$ cat src/rtl/ogege_pkg.sv
// Shared types and constants for the host-side text area port.
package ogege_pkg;

  localparam int unsigned TEXT_ADDR_W = 7;
  localparam int unsigned TEXT_DATA_W = 8;

  // Edge on which text-side outputs may change; pix_clk rises two cycles later.
  localparam logic [1:0] PIX_PHASE_LAUNCH = 2'd1;

  typedef enum logic [1:0] {
    IDLE   = 2'd0,
    STROBE = 2'd1,
    GAP    = 2'd2
  } hp_state_t;

  typedef struct packed {
    logic                   wr;
    logic [TEXT_ADDR_W-1:0] addr;
    logic [TEXT_DATA_W-1:0] data;
  } hp_cmd_t;

endpackage

$ cat src/rtl/text_host_port_if.sv
// Host command/response bus between the CPU and the text host port.
interface text_host_port_if #(
  parameter int unsigned ADDR_W = ogege_pkg::TEXT_ADDR_W,
  parameter int unsigned DATA_W = ogege_pkg::TEXT_DATA_W
);

  logic              cmd_valid;
  logic              cmd_ready;
  logic              cmd_wr;
  logic [ADDR_W-1:0] cmd_addr;
  logic [DATA_W-1:0] cmd_data;
  logic              rsp_valid;
  logic [DATA_W-1:0] rsp_data;

  modport master (
    output cmd_valid, cmd_wr, cmd_addr, cmd_data,
    input  cmd_ready, rsp_valid, rsp_data
  );

  modport slave (
    input  cmd_valid, cmd_wr, cmd_addr, cmd_data,
    output cmd_ready, rsp_valid, rsp_data
  );

endinterface

$ cat src/rtl/sync_fifo.sv
// Single-clock show-ahead FIFO; pushes when full and pops when empty are ignored.
module sync_fifo #(
  parameter int unsigned DEPTH = 8,
  parameter int unsigned WIDTH = 16
) (
  input  logic                   clk,
  input  logic                   rst_n,
  input  logic                   i_push,
  input  logic [WIDTH-1:0]       i_wdata,
  input  logic                   i_pop,
  output logic [WIDTH-1:0]       o_rdata_c,
  output logic                   o_full_c,
  output logic                   o_empty_c,
  output logic [$clog2(DEPTH):0] o_level
);

  localparam int unsigned AW = $clog2(DEPTH);

  logic [WIDTH-1:0] mem_q [DEPTH];
  logic [WIDTH-1:0] mem_d [DEPTH];
  logic [AW-1:0]    wr_ptr_q, wr_ptr_d;
  logic [AW-1:0]    rd_ptr_q, rd_ptr_d;
  logic [AW:0]      level_q, level_d;
  logic             do_push, do_pop;

  assign o_full_c  = (level_q == (AW+1)'(DEPTH));
  assign o_empty_c = (level_q == '0);
  assign o_rdata_c = mem_q[rd_ptr_q];
  assign o_level   = level_q;
  assign do_push   = i_push & ~o_full_c;
  assign do_pop    = i_pop & ~o_empty_c;

  // Pointers wrap naturally because DEPTH is a power of two.
  always_comb begin
    mem_d = mem_q;
    if (do_push) begin
      mem_d[wr_ptr_q] = i_wdata;
    end
    wr_ptr_d = wr_ptr_q + AW'(do_push);
    rd_ptr_d = rd_ptr_q + AW'(do_pop);
    level_d  = level_q + (AW+1)'(do_push) - (AW+1)'(do_pop);
  end

  always_ff @(posedge clk or negedge rst_n) begin
    if (!rst_n) begin
      mem_q    <= '{default: '0};
      wr_ptr_q <= '0;
      rd_ptr_q <= '0;
      level_q  <= '0;
    end else begin
      mem_q    <= mem_d;
      wr_ptr_q <= wr_ptr_d;
      rd_ptr_q <= rd_ptr_d;
      level_q  <= level_d;
    end
  end

endmodule

$ cat src/rtl/text_host_port.sv
// Queues CPU register commands and replays each as one pix_clk-wide rd/wr strobe
// into the text area, returning read data as a single-cycle response pulse.
module text_host_port
  import ogege_pkg::*;
#(
  parameter int unsigned FIFO_DEPTH = 8,
  parameter int unsigned ADDR_W     = TEXT_ADDR_W,
  parameter int unsigned DATA_W     = TEXT_DATA_W,
  parameter bit          BLANK_ONLY = 1'b0
) (
  input  logic                        clk_100mhz,
  input  logic                        rstn_i,
  input  logic [1:0]                  i_pix_phase,
  input  logic                        i_blank,
  text_host_port_if.slave             host,
  output logic                        o_text_rd,
  output logic                        o_text_wr,
  output logic [ADDR_W-1:0]           o_text_addr,
  output logic [DATA_W-1:0]           o_text_data,
  input  logic [DATA_W-1:0]           i_text_data,
  output logic [$clog2(FIFO_DEPTH):0] o_fifo_level
);

  localparam int unsigned CMD_W = 1 + ADDR_W + DATA_W;

  typedef struct packed {
    logic              wr;
    logic [ADDR_W-1:0] addr;
    logic [DATA_W-1:0] data;
  } cmd_t;

  cmd_t      push_cmd, head_cmd;
  logic      push, pop, full, empty, launch, issue_ok;

  hp_state_t         state_q, state_d;
  logic              rd_q, rd_d;
  logic              wr_q, wr_d;
  logic              is_rd_q, is_rd_d;
  logic [ADDR_W-1:0] addr_q, addr_d;
  logic [DATA_W-1:0] data_q, data_d;
  logic              rsp_valid_q, rsp_valid_d;
  logic [DATA_W-1:0] rsp_data_q, rsp_data_d;

  assign push_cmd       = cmd_t'{wr: host.cmd_wr, addr: host.cmd_addr, data: host.cmd_data};
  assign push           = host.cmd_valid & ~full;
  assign host.cmd_ready = ~full;

  sync_fifo #(
    .DEPTH (FIFO_DEPTH),
    .WIDTH (CMD_W)
  ) u_fifo (
    .clk       (clk_100mhz),
    .rst_n     (rstn_i),
    .i_push    (push),
    .i_wdata   (push_cmd),
    .i_pop     (pop),
    .o_rdata_c (head_cmd),
    .o_full_c  (full),
    .o_empty_c (empty),
    .o_level   (o_fifo_level)
  );

  assign launch   = (i_pix_phase == PIX_PHASE_LAUNCH);
  assign issue_ok = ~empty & (!BLANK_ONLY || i_blank);

  // Every text-side change lands on a launch edge, so addr/data settle before pix_clk rises.
  always_comb begin
    state_d     = state_q;
    rd_d        = rd_q;
    wr_d        = wr_q;
    is_rd_d     = is_rd_q;
    addr_d      = addr_q;
    data_d      = data_q;
    rsp_valid_d = 1'b0;
    rsp_data_d  = rsp_data_q;
    pop         = 1'b0;
    case (state_q)
      IDLE: begin
        if (launch && issue_ok) begin
          pop     = 1'b1;
          addr_d  = head_cmd.addr;
          data_d  = head_cmd.data;
          wr_d    = head_cmd.wr;
          rd_d    = ~head_cmd.wr;
          is_rd_d = ~head_cmd.wr;
          state_d = STROBE;
        end
      end
      STROBE: begin
        if (launch) begin
          rd_d    = 1'b0;
          wr_d    = 1'b0;
          state_d = GAP;
        end
      end
      GAP: begin
        // Text area has had a full pix period to present read data.
        if (launch) begin
          if (is_rd_q) begin
            rsp_valid_d = 1'b1;
            rsp_data_d  = i_text_data;
          end
          state_d = IDLE;
        end
      end
      default: state_d = IDLE;
    endcase
  end

  always_ff @(posedge clk_100mhz or negedge rstn_i) begin
    if (!rstn_i) begin
      state_q     <= IDLE;
      rd_q        <= 1'b0;
      wr_q        <= 1'b0;
      is_rd_q     <= 1'b0;
      addr_q      <= '0;
      data_q      <= '0;
      rsp_valid_q <= 1'b0;
      rsp_data_q  <= '0;
    end else begin
      state_q     <= state_d;
      rd_q        <= rd_d;
      wr_q        <= wr_d;
      is_rd_q     <= is_rd_d;
      addr_q      <= addr_d;
      data_q      <= data_d;
      rsp_valid_q <= rsp_valid_d;
      rsp_data_q  <= rsp_data_d;
    end
  end

  assign o_text_rd      = rd_q;
  assign o_text_wr      = wr_q;
  assign o_text_addr    = addr_q;
  assign o_text_data    = data_q;
  assign host.rsp_valid = rsp_valid_q;
  assign host.rsp_data  = rsp_data_q;

endmodule

$ cat src/flat_wrapper.sv
// flat-port wrapper written by rule: the top's interface ports become plain ports
module text_host_port_flat import ogege_pkg::*;
#(
  parameter int unsigned FIFO_DEPTH = 8,
  parameter int unsigned ADDR_W     = TEXT_ADDR_W,
  parameter int unsigned DATA_W     = TEXT_DATA_W,
  parameter bit          BLANK_ONLY = 1'b0
)
  (clk_100mhz, rstn_i, i_pix_phase, i_blank, o_text_rd, o_text_wr, o_text_addr, o_text_data, i_text_data, o_fifo_level, host_cmd_valid, host_cmd_wr, host_cmd_addr, host_cmd_data, host_cmd_ready, host_rsp_valid, host_rsp_data);
  text_host_port_if #(.ADDR_W(ADDR_W), .DATA_W(DATA_W)) host_i ();
  input  logic clk_100mhz;
  input  logic rstn_i;
  input  logic [1:0] i_pix_phase;
  input  logic i_blank;
  output logic o_text_rd;
  output logic o_text_wr;
  output logic [ADDR_W-1:0] o_text_addr;
  output logic [DATA_W-1:0] o_text_data;
  input  logic [DATA_W-1:0] i_text_data;
  output logic [$clog2(FIFO_DEPTH):0] o_fifo_level;
  input wire logic [$bits(host_i.cmd_valid)-1:0] host_cmd_valid;
  input wire logic [$bits(host_i.cmd_wr)-1:0] host_cmd_wr;
  input wire logic [$bits(host_i.cmd_addr)-1:0] host_cmd_addr;
  input wire logic [$bits(host_i.cmd_data)-1:0] host_cmd_data;
  output wire logic [$bits(host_i.cmd_ready)-1:0] host_cmd_ready;
  output wire logic [$bits(host_i.rsp_valid)-1:0] host_rsp_valid;
  output wire logic [$bits(host_i.rsp_data)-1:0] host_rsp_data;
  assign host_i.cmd_valid = host_cmd_valid;
  assign host_i.cmd_wr = host_cmd_wr;
  assign host_i.cmd_addr = host_cmd_addr;
  assign host_i.cmd_data = host_cmd_data;
  assign host_cmd_ready = host_i.cmd_ready;
  assign host_rsp_valid = host_i.rsp_valid;
  assign host_rsp_data = host_i.rsp_data;
  text_host_port #(.FIFO_DEPTH(FIFO_DEPTH), .ADDR_W(ADDR_W), .DATA_W(DATA_W), .BLANK_ONLY(BLANK_ONLY)) u_core (.clk_100mhz(clk_100mhz), .rstn_i(rstn_i), .i_pix_phase(i_pix_phase), .i_blank(i_blank), .host(host_i), .o_text_rd(o_text_rd), .o_text_wr(o_text_wr), .o_text_addr(o_text_addr), .o_text_data(o_text_data), .i_text_data(i_text_data), .o_fifo_level(o_fifo_level));
endmodule
$ cat config.mk
export PLATFORM = ihp-sg13g2
export DESIGN_NAME = text_host_port_flat
export DESIGN_NICKNAME = d
export VERILOG_FILES = /design/src/rtl/ogege_pkg.sv /design/src/rtl/text_host_port_if.sv /design/src/rtl/sync_fifo.sv /design/src/rtl/text_host_port.sv /design/src/flat_wrapper.sv
export SDC_FILE = /design/constraint.sdc
export NUM_CORES = 1
export LEC_CHECK = 0
export BUFFER_PORTS_ARGS = -buffer_cell sg13g2_buf_2
export CAP_MARGIN = 20
export CORE_MARGIN = 20
export CORE_UTILIZATION = 41
export DETAILED_ROUTE_END_ITERATION = 8
export PLACE_DENSITY = 0.57
export SYNTH_ARGS = -nofsm -noshare
export SYNTH_HDL_FRONTEND = slang
export SYNTH_SLANG_ARGS = --single-unit
$ cat constraint.sdc
create_clock -name clk_100mhz -period 1.3 [get_ports clk_100mhz]
set_input_delay 0.195 -clock clk_100mhz [delete_from_list [all_inputs] [get_ports clk_100mhz]]
set_output_delay 0.195 -clock clk_100mhz [all_outputs]
set_load 0.005 [all_outputs]
======== Yosys cells after proc, flatten, opt, wreduce, memory -nomap -nowiden ========
Index checks and enable logic that the tools add are counted.
cells by class
  add/subtract/negate cells ............... 4
  multiplexer cells ....................... 20
  order comparisons ....................... 3
  equal/unequal tests ..................... 7
  reductions and logical operators ........ 9
  shift operators ......................... 0
  $mul .................................... 0
  bitwise gates (word level) .............. 8
  div/mod/pow operators ................... 0
operators with widths
  cell                                                                      number
  128-bit bitwise mux                                                       1
  16-bit binary-select mux with 3-bit select                                1
  16-bit demux with 3-bit select                                            1
  16-bit 2-to-1 mux                                                         3
  3-bit AND reduction                                                       3
  4-bit >= comparator (second input constant)                               2
  1-bit 2-to-1 mux                                                          8
  3-bit NOT with 4-bit output                                               2
  3-bit by 1-bit adder with 3-bit output                                    2
  2-bit 2-to-1 mux                                                          3
  2-bit by 1-bit inequality test with 1-bit output (second input constant)  3
  2-bit one-hot mux with 3 select lines                                     1
  4-bit by 1-bit adder with 4-bit output                                    1
  2-bit by 1-bit equality test with 1-bit output (second input constant)    2
  4-bit equality test (second input constant)                               1
  4-bit zero test                                                           1
  4-bit by 1-bit < comparator with 1-bit output (second input constant)     1
  1-bit one-hot mux with 2 select lines                                     2
  4-bit by 1-bit subtractor with 4-bit output                               1
  1-bit bitwise AND                                                         3
  1-bit NOT                                                                 3
  2-bit equality test (second input constant)                               1
  1-bit logical AND                                                         2
  2-bit zero test                                                           1
  other kinds (2)                                                           2
word-level totals
  memories ................................ 0
  bits of input ports ..................... 30
  logic and storage cells ................. 70
  bits in latches ......................... 0
  RAM bits ................................ 0
  output and inout bits ................... 31
  bits in registers ....................... 167
  memory bits (read-only) ................. 0

======== Longest topological paths before layout ========
Gate-level depths: netlist of run 1.
  word-level depth ........................ 7
  mapped depth ............................ 8
  mapped depth without buffers ............ 4

======== Cells and area by module ========
From an unflattened synthesis of run 1, not the netlist that was laid out.
second synthesis, totals
  cell total of the unflattened synthesis .. 509
  area, all modules ....................... 14,288.3 um^2
modules (own cells, without submodules)
  module          sequential area each (um^2)  cells an instance  times used  area each (um^2)
  sync_fifo       6,760.5                      427                1           12,140.1
  text_host_port  1,420.7                      82                 1           2,148.2

======== Worst setup path after synthesis of run 1 ========
No wires, ideal clock.
  path type ............................... reg2reg
  start ................................... register u_core.u_fifo.level_q[0], in the netlist u_core.u_fifo.o_level[0]
  end ..................................... register u_core.u_fifo.mem_q[22] in the netlist's numbering
  buffers on the path ..................... 4
  stages on the path, launching flop included .. 9
  library setup time ...................... 0.122 ns
  arrival time ............................ 0.991 ns
  period minus slack after synthesis ...... 1.113 ns
  setup slack ............................. 0.187 ns
  required time ........................... 1.178 ns
  cell sequence ........................... dfrbpq_1 -> buf_8 -> nor2b_2 -> a21o_1 -> buf_8 -> nor4_2 -> buf_8 -> buf_16 -> mux2_1
between the ends
  longest elaborated chain between the ends .. 4
RTL lines
  item                     line                                   text
  start, declared          sync_fifo.sv:23                        logic [AW:0] level_q, level_d;
  start signal, assigned   sync_fifo.sv:54                        level_q <= level_d;
  4-bit equality test (*)  sync_fifo.sv:26                        assign o_full_c = (level_q == (AW+1)'(DEPTH));
  1-bit NOT (*)            sync_fifo.sv:30, text_host_port.sv:45
  1-bit bitwise AND        text_host_port.sv:45                   assign push = host.cmd_valid & ~full;
  1-bit bitwise AND (*)    sync_fifo.sv:30                        assign do_push = i_push & ~o_full_c;
  end signal, assigned     sync_fifo.sv:51                        mem_q <= mem_d;
  end, declared            sync_fifo.sv:19                        logic [WIDTH-1:0] mem_q [DEPTH];
Mark *: on every way between the ends. The rest lies on a longest branch, timed or not.
A chain may end at the register's enable or synchronous reset.

======== Worst setup path after layout of run 1 ========
  start ................................... register u_core.u_fifo.level_q[1], in the netlist u_core.u_fifo.o_level[1]
  end ..................................... register u_core.u_fifo.mem_q[25] in the netlist's numbering
Same word-level chain as after synthesis.

==> results of run 1 <==
==> metal layers <==
metal | GRT usage | share of wire | vias to the layer above
Metal1 | - | - | 2412
Metal2 | 0.153 | 0.51 | 2187
Metal4 | 0 | 0.010 | 0
Metal5 | 0 | 0 | -
Metal3 | 0.108 | 0.48 | 54
==> cell usage in the layout (no fill, tap or decap), types with 16 or more instances in the layout <==
cell / netlist / routed
mux4_1: 32 / 32
dfrbpq_1: 167 / 167
mux2_1: 137 / 137
buf_16: 3 / 16
a21oi_1: 21 / 21
nand2_1: 29 / 29
nor2b_1: 17 / 17
o21ai_1: 23 / 23
buf_2: 6 / 87
buf_8: 19 / 43
buf_1: 22 / 51
==> registers in the layout, indices dropped and copies added (netlist names) <==
name                    flops
u_core.host.rsp_valid       1
u_core.o_text_data          8
u_core.o_text_rd            1
u_core.u_fifo.mem_q       128
u_core.u_fifo.rd_ptr_q      3
u_core.o_text_addr          7
u_core.u_fifo.o_level       4
u_core.is_rd_q              1
u_core.u_fifo.wr_ptr_q      3
u_core.state_q              2
u_core.host.rsp_data        8
u_core.o_text_wr            1
==> what timing repair did <==
action                     in CTS  in global routing
hold buffers                    1                  2
gates resized for setup         0                  4
hold endpoints to repair        1                  2
setup endpoints to repair       0                 16
==> per-stage QoR <==
| stage | TNS (ns) | total power [mW] | instances | area [um^2] |
|---|---|---|---|---|
| final | 0 | 22.0 | 695 | 16300 |
| after global routing | -0.000637 | 23.0 | 695 | 16300 |
| after CTS | 0 | 22.2 | 693 | 16300 |
| after detailed placement | 0 | 16.8 | 636 | 14700 |
| after global placement | 0 | 16.6 | 636 | 14700 |
| after floorplan | 0 | 15.4 | 541 | 14200 |
==> worst paths after layout <==
check | end | cells after the start | slack (ns)
max | u_core.u_fifo.mem_q[25]$_DFFE_PN0P_ | 6 | 0.09
min | u_core.host.rsp_data[0]$_DFFE_PN0P_ | 2 | 0.02
max reg2reg | u_core.u_fifo.mem_q[25]$_DFFE_PN0P_ | 6 | 0.09
min reg2reg | u_core.o_text_data[7]$_DFFE_PN0P_ | 2 | 0.28
max in group asynchronous | u_core.u_fifo.mem_q[120]$_DFFE_PN0P_ | 3 | 0.69
min in group asynchronous | u_core.u_fifo.mem_q[106]$_DFFE_PN0P_ | 1 | 0.08
==> cells by family (layout without fill, tap and decap cells) <==
group	Yosys count	in the layout	synth area share
flops	167	167	0.576
simple gates	81	81	0.0538
compound gates	52	52	0.0356
mux	169	169	0.261
buf+inv	66	220	0.0676
xor+xnor	6	6	0.00613
==> area by class of cell <==
class | instances | area (um^2) | share of cell area
clock inverter | 7 | 38.1 | 0.00233
clock buffer | 49 | 1500 | 0.0920
sequential | 167 | 8180 | 0.500
inverter | 8 | 45.4 | 0.00277
multi-input combinational | 308 | 5060 | 0.310
timing repair buffer | 156 | 1520 | 0.0928
==> worst reg2reg max path, stage by stage (launching register included) <==
cell	delay, ns
dfrbpq_1	0.21
nor2_2	0.08
a21o_1	0.21
nor4_2	0.19
buf_8	0.14
buf_8	0.09
mux2_1	0.17
==> power by group through the flow <==
| stage | Sequential (mW) | Clock, mW | Combinational, mW |
|---|---|---|---|
| after floorplan | 10.9 | 0 | 4.49 |
| after global placement | 11.3 | 0 | 5.37 |
| after detailed placement | 11.3 | 0 | 5.43 |
| after CTS | 11.3 | 5.40 | 5.47 |
| after global routing | 11.5 | 5.63 | 5.87 |
| final | 11.3 | 5.35 | 5.40 |
==> flow_summary.yaml, run 1 <==
final_layout:
  final_util: 0.485
  finish.net_count: 720
  drive_gt1_frac: 0.233
  fill_cells: 1806
  areaGrowthSynthToFinish_pct: 15.1
  antenna_cells: 0
grt:
  grt_overflow: 0
  antenna_found_initial: 0
  grtUsageTotal: 0.0643
  grt_pass1_vias: 5226
  grt_max_degree: 17
  grt_pass1_wl_um: 37800
yosys:
  postSynthCellCount: 541
  yosys.area.top_type: "dfrbpq_1"
  ys_warn_count: 1
  synthesis.nets: 571
  ys_ff_latch: 167
  ys_types: 32
  synth_area_leaders: "dfrbpq_1 (58%), mux2_1 (18%), mux4_1 (8.6%), buf_8 (3.2%), nand2_1 (1.5%)"
  synth_common_cells: "dfrbpq_1 (167), mux2_1 (137), mux4_1 (32), nand2_1 (29), o21ai_1 (23)"
  synth_seq_area_share: 0.576
  yosysMostFrequentCell: "dfrbpq_1"
  synth_flop_cell: "dfrbpq_1"
  syn_avg_cell_area_um2: 26.3
  synth_top_area_frac: 0.576
  syn_area_mm2: 0.0142
pwr:
  p_int_mw: 17.4
  powerDensity_mw_per_mm2: 1350
  leakagePower_nw: 1220
  switchingPower_mw: 4.63
  seqPwrFrac: 0.512
  p_clk_frac: 0.243
  pwr-share-comb: 0.245
  ir_drop_uv: 17800
  swShare: 0.210
route:
  via_per_inst: 6.69
  drtAntennaViolNets: 0
  drt-initial-drc-count: 204
  wl_metal3_um: 11500
  drc: 0
  finalWirelength_um: 24300
  wl_per_cell_um: 34.9
  wl_metal2_um: 12500
  via_count: 4653
  drtPass1Iterations: 4
  wl_metal4_um: 242
clock_tree:
  cts_root_buffer: "buf_8"
  postCtsSetupRepairBufs: 0
  clk_pin_slew_ns: 0.02
  cts_sinks: 167
  htree_levels: 5
  cts_tree: "built"
  cts_inserted_buffers: 49
  clock_path_buffers: 3
  clk_latency_ns: 0.37
sta:
  hold_violations: 0
  timing.final.crit_share: 0.934
  rsz0062_at_grt: "true"
  final-setup-viol-count: 0
  holdWs_ns: 0.0238
  drv_fanout: 1
  drv_slew: 0
  relSlewSlack: 0.880
  tightestPinTransition_ns: 0.300
  finClkSkew_ns: 0.00403
  fmax_ghz: 0.823
  period_needed_ns: 1.21
  setup_ws_ns: 0.0852
die:
  dieArea_mm2: 0.0511
  dieWidth_um: 226
  initial_core_util: 0.421
  die_height_um: 226
  std_cell_rows: 48
  n_tap_cell: 0
  ios: 61
  coreArea_mm2: 0.0337
worst_setup_path:
  reg2reg_from: "u_core.u_fifo.o_level[1]$_DFF_PN0_"
  endpoint_kind: "flip-flop"
  startpoint_type: "flip-flop"
  cpPeakStageDelay_ns: 0.21
  path_buf_inv: 2
  cp_data_required_time_ns: 1.55
  path_common_cell: "buf_8"
  crit_path_top_delay_cell: "dfrbpq_1"
  crit_path_max_fanout: 6
  cp_top_family: "simple AND/OR/NAND/NOR gates"
  cp.arrival_ns: 1.46
  crit_chain: "nor2_2 -> a21o_1 -> nor4_2 -> buf_8 -> buf_8 -> mux2_1"
  worstSetupPathType: "reg -> reg"
  critPathLaunch: "u_core.u_fifo.o_level[1]$_DFF_PN0_"
outcome:
  status: "complete, but fails checks"
  violations: "fanout limit"
placement:
  port_buffers: 59
  post-dp-hpwl_um: 17500
  pre_cts_ws_ns: 0.0708
  gp_congestion: 0.519
hold_path:
  hp-class: "in -> reg"
  hp-start: "i_text_data[0]"
job:
  cap_violations: 0
Note: power is estimated with default switching activity, not from simulation.
==> run 2, diff against run 1 <==
--- a/config.mk
+++ b/config.mk
@@ -10,7 +10,9 @@
 export CORE_MARGIN = 20
 export CORE_UTILIZATION = 41
 export DETAILED_ROUTE_END_ITERATION = 8
+export GPL_ROUTABILITY_DRIVEN = 0
 export PLACE_DENSITY = 0.57
+export REMOVE_ABC_BUFFERS = 1
 export SYNTH_ARGS = -nofsm -noshare
 export SYNTH_HDL_FRONTEND = slang
 export SYNTH_SLANG_ARGS = --single-unit
==> constraint.sdc (replaced) <==
create_clock -name clk_100mhz -period 1.2 [get_ports clk_100mhz]
set_input_delay 0.18 -clock clk_100mhz [delete_from_list [all_inputs] [get_ports clk_100mhz]]
set_output_delay 0.18 -clock clk_100mhz [all_outputs]
set_load 0.005 [all_outputs]
==> flow_summary.yaml, run 2 (synthesized netlist as in run 1, its figures left out) <==
sta:
  finClkSkew_ns: 0.0195
  timing.final.crit_share: 1.04
  rsz0062_at_grt: "true"
  drv_fanout: 1
  period_needed_ns: 1.25
  fmax_ghz: 0.801
  final-setup-viol-count: 2
  setup_ws_ns: -0.0492
  tightestPinTransition_ns: 0.232
  drv_slew: 0
  hold_violations: 0
  relSlewSlack: 0.908
  final.setup.tns_ns: -0.0523
route:
  wl_metal3_um: 11300
  finalWirelength_um: 24300
  wl_per_cell_um: 33.6
  drt-initial-drc-count: 158
  drtAntennaViolNets: 0
  via_count: 4728
  wl_metal2_um: 12800
  wl_metal4_um: 245
  drtPass1Iterations: 4
  via_per_inst: 6.53
  top_layer: "Metal5"
  drc: 0
final_layout:
  instances_no_fill: 724
  area.sequential_mm2: 0.00819
  antenna_cells: 0
  final_common_cell: "dfrbpq_1"
  largest_register_ff_count: 128
  fill_cells: 1792
  drive_gt1_frac: 0.260
  finish.net_count: 749
  areaGrowthSynthToFinish_pct: 19.6
  top_register: "u_core.u_fifo.mem_q"
  multiInputGateArea_mm2: 0.00507
  mostFrequentLayoutCells: "dfrbpq_1 (164), mux2_1 (137), buf_2 (90)"
clock_tree:
  clk_latency_ns: 0.38
  cts_inserted_buffers: 49
  cts_root_buffer: "buf_8"
  clk_pin_slew_ns: 0.03
  clock_path_buffers: 3
  cts_sinks: 167
  cts_tree: "built"
  htree_levels: 5
hold_path:
  hp-class: "in -> reg"
  whs_endpoint: "u_core.u_fifo.mem_q[19]$_DFFE_PN0P_"
  hp-start: "host_cmd_data[3]"
  min_delay_path_depth: 2
die:
  coreArea_mm2: 0.0337
  dieArea_mm2: 0.0511
  initial_core_util: 0.421
  dieWidth_um: 226
  n_tap_cell: 0
  ios: 61
  die_height_um: 226
  std_cell_rows: 48
outcome:
  status: "complete, but fails checks"
  violations: "fanout limit, setup timing"
worst_setup_path:
  crit_path_max_fanout: 7
  r2r_cells: 7
  worst_r2r_endpoint: "u_core.u_fifo.mem_q[40]$_DFFE_PN0P_"
  startpoint_type: "flip-flop"
  reg2reg_from: "u_core.u_fifo.o_level[3]$_DFF_PN0_"
  endpoint_kind: "flip-flop"
  cp.arrival_ns: 1.52
  rrSetupSlack_ns: -0.05
  cp_data_required_time_ns: 1.47
  critPathLaunch: "u_core.u_fifo.o_level[3]$_DFF_PN0_"
  worstSetupPathType: "reg -> reg"
pwr:
  leakagePower_nw: 1190
  power_mw: 24.1
  ir_drop_uv: 21500
  powerDensity_mw_per_mm2: 1420
placement:
  pre_cts_ws_ns: -0.0290
  port_buffers: 59
  dp.cells: 640
  post-dp-hpwl_um: 17400
grt:
  grt_pass1_vias: 5288
  grt_overflow: 0
  grt_pass1_wl_um: 37400
  antenna_found_initial: 0
  grtUsageTotal: 0.0638
  grt_max_degree: 17
job:
  cap_violations: 0
run 2: changes by cell type in the layout (fill, tap and decap cells not counted), sizes merged:
cell	previous run	this run
dlygate4sd3	3	11
buf	202	223
run 2: stage by stage:
| step | cell area (um^2) | hold slack, ns | utilization |
|---|---|---|---|
| after floorplan | 13300 | 0.263 | - |
| after global placement | 14900 | 0.274 | 0.441 |
| after detailed placement | 14900 | 0.276 | 0.441 |
| after CTS | 16600 | 0.0362 | 0.491 |
| after global routing | 17000 | 0.00179 | 0.504 |
| final | 17000 | 0.0527 | 0.504 |
run 2: layer usage:
metal,GRT usage,vias to the layer above
Metal1,-,2473
Metal2,0.151,2212
Metal3,0.108,41
Metal4,0,2
Metal5,0,-
run 2: how the worst max path moves through the flow:
stage	endpoint	slack, ns
finish	u_core.u_fifo.mem_q[40]$_DFFE_PN0P_	-0.05
CTS	u_core.u_fifo.mem_q[53]$_DFFE_PN0P_	-0.003
global route	u_core.u_fifo.mem_q[42]$_DFFE_PN0P_	-0.09
global placement	u_core.u_fifo.mem_q[90]$_DFFE_PN0P_	-0.05
detailed placement	u_core.u_fifo.mem_q[48]$_DFFE_PN0P_	-0.03
floorplan	u_core.is_rd_q$_DFFE_PN0P_	-0.66
run 2: layout make-up:
class                   instances  share of cell area
clock buffers                  49              0.0885
flip-flops and latches        167               0.482
clock inverters                 7             0.00224
inverters                       8             0.00267
multi-input cells             308               0.298
repair buffers                185               0.126
run 2: repair_timing:
action / CTS / global route
hold buffers: 8 / 3
endpoints found under the setup margin: 19 / 135
resized for setup: 3 / 35
cloned: 0 / 0
pin swaps: 0 / 10
setup buffers: 0 / 18
endpoints found under the hold margin: 8 / 4
run 2: report_power, final:
group | switching (mW) | internal (mW)
sequential | 0.976 | 11.2
combinational | 2.25 | 3.90
clock | 1.81 | 3.97
total | 5.04 | 19.1
run 2: worst max-delay path, stage by stage (launching register included):
cell and delay [ns]:
dfrbpq_2 0.18, nor2b_2 0.09, a21o_2 0.18, nor4_2 0.20, buf_2 0.15, buf_8 0.10
buf_1 0.08, mux2_1 0.15
==> run 3, diff against run 2 <==
--- a/config.mk
+++ b/config.mk
@@ -7,12 +7,12 @@
 export LEC_CHECK = 0
 export BUFFER_PORTS_ARGS = -buffer_cell sg13g2_buf_2
 export CAP_MARGIN = 20
-export CORE_MARGIN = 20
 export CORE_UTILIZATION = 41
 export DETAILED_ROUTE_END_ITERATION = 8
 export GPL_ROUTABILITY_DRIVEN = 0
 export PLACE_DENSITY = 0.57
 export REMOVE_ABC_BUFFERS = 1
+export SKIP_CTS_REPAIR_TIMING = 1
 export SYNTH_ARGS = -nofsm -noshare
 export SYNTH_HDL_FRONTEND = slang
 export SYNTH_SLANG_ARGS = --single-unit
==> flow_summary.yaml, run 3 (synthesized netlist as in run 1, its figures left out) <==
route:
  drt-initial-drc-count: 176
  drc: 0
  finalWirelength_um: 24200
  drtAntennaViolNets: 0
  wl_per_cell_um: 34.2
  drtPass1Iterations: 4
  via_count: 4674
  via_per_inst: 6.60
pwr:
  ir_drop_uv: 11900
  leakagePower_nw: 1210
  powerDensity_mw_per_mm2: 1440
sta:
  drv_fanout: 1
  period_needed_ns: 1.22
  fmax_ghz: 0.821
  drv_slew: 0
  relSlewSlack: 0.886
  finClkSkew_ns: 0.00953
  final-setup-viol-count: 8
  hold_violations: 0
  timing.final.crit_share: 1.01
  tightestPinTransition_ns: 0.285
  setup_ws_ns: -0.0180
  rsz0062_at_grt: "true"
final_layout:
  final_common_cell: "dfrbpq_1"
  top_register: "u_core.u_fifo.mem_q"
  mostFrequentLayoutCells: "dfrbpq_1 (164), mux2_1 (137), buf_2 (90)"
  antenna_cells: 0
  final_util: 0.495
  area.sequential_mm2: 0.00819
  instances_no_fill: 708
  areaGrowthSynthToFinish_pct: 17.6
  multiInputGateArea_mm2: 0.00506
  finish.net_count: 733
  largest_register_ff_count: 128
  drive_gt1_frac: 0.257
  fill_cells: 1784
clock_tree:
  htree_levels: 5
  cts_inserted_buffers: 49
  cts_sinks: 167
  clock_path_buffers: 3
  cts_root_buffer: "buf_8"
  cts_tree: "built"
  clk_latency_ns: 0.37
  clk_pin_slew_ns: 0.03
grt:
  grt_pass1_vias: 5161
  grtUsageTotal: 0.0663
  antenna_found_initial: 0
  grt_pass1_wl_um: 36600
  grt_max_degree: 17
  grt_overflow: 0
worst_setup_path:
  cp.arrival_ns: 1.47
  worstSetupPathType: "reg -> reg"
  cp_top_family: "simple AND/OR/NAND/NOR gates"
  endpoint_kind: "flip-flop"
  startpoint_type: "flip-flop"
  path_buf_inv: 2
  cp_data_required_time_ns: 1.45
  crit_path_max_fanout: 7
  crit_path_top_delay_cell: "nor4_2"
  cpPeakStageDelay_ns: 0.22
  crit_chain: "nor2b_2 -> a21o_2 -> nor4_2 -> buf_2 -> buf_8 -> mux2_1"
placement:
  port_buffers: 59
  dp.cells: 634
  post-dp-hpwl_um: 17300
  pre_cts_ws_ns: -0.0432
outcome:
  violations: "fanout limit, setup timing"
  status: "complete, but fails checks"
die:
  dieWidth_um: 221
  ios: 61
  initial_core_util: 0.421
  n_tap_cell: 0
  std_cell_rows: 48
  dieArea_mm2: 0.0489
  die_height_um: 221
  coreArea_mm2: 0.0337
hold_path:
  hp-class: "in -> reg"
job:
  cap_violations: 0
## run 3: changes by cell type in the layout (fill, tap and decap cells not counted), sizes merged
| cell | before | now |
|---|---|---|
| buf | 223 | 210 |
| dlygate4sd3 | 11 | 8 |
## run 3: where the power goes
group,total [mW],switching (mW),internal (mW)
registers,12.2,0.987,11.2
logic,6.04,2.24,3.81
clock network,5.76,1.79,3.97
total,24.0,5.01,19.0
## run 3: cell type report
type	count	share of cell area
multi-input combinational	308	0.303
sequential	167	0.490
timing repair buffer	169	0.111
clock inverter	7	0.00228
inverter	8	0.00272
clock buffer	49	0.0901
## run 3: worst paths after layout
path / from / endpoint / slack (ns) / depth (start not counted)
worst max register to register: u_core.u_fifo.o_level[0]$_DFF_PN0_ / u_core.u_fifo.mem_q[48]$_DFFE_PN0P_ / -0.02 / 6
max in group asynchronous: rstn_i / u_core.u_fifo.mem_q[97]$_DFFE_PN0P_ / 0.60 / 5
min in group asynchronous: rstn_i / u_core.o_text_data[2]$_DFFE_PN0P_ / 0.16 / 2
worst min register to register: u_core.o_text_addr[2]$_DFFE_PN0P_ / u_core.o_text_addr[2]$_DFFE_PN0P_ / 0.28 / 2
worst max-delay path: u_core.u_fifo.o_level[0]$_DFF_PN0_ / u_core.u_fifo.mem_q[48]$_DFFE_PN0P_ / -0.02 / 6
worst min-delay path: host_cmd_data[4] / u_core.u_fifo.mem_q[116]$_DFFE_PN0P_ / 0.06 / 2
## run 3: metrics by stage
stage          hold WS (ns)  power (mW)  area, um^2  setup TNS (ns)
3_5_place_dp          0.275        18.2       14900          -0.754
6_report             0.0572        24.0       16700         -0.0979
5_1_grt              0.0190        25.0       16700           -1.76
2_1_floorplan         0.263        16.4       13300          -54.34
4_1_cts             -0.0189        24.1       16400          -0.990
3_3_place_gp          0.274        18.1       14800          -0.142
## run 3: per-layer routing
layer,routed length [um],GRT usage,vias up,share of wire
Metal4,97,0,0,0.0040
Metal5,0,0,-,0
Metal2,12400,0.149,2200,0.51
Metal1,-,-,2441,-
Metal3,11700,0.118,33,0.48
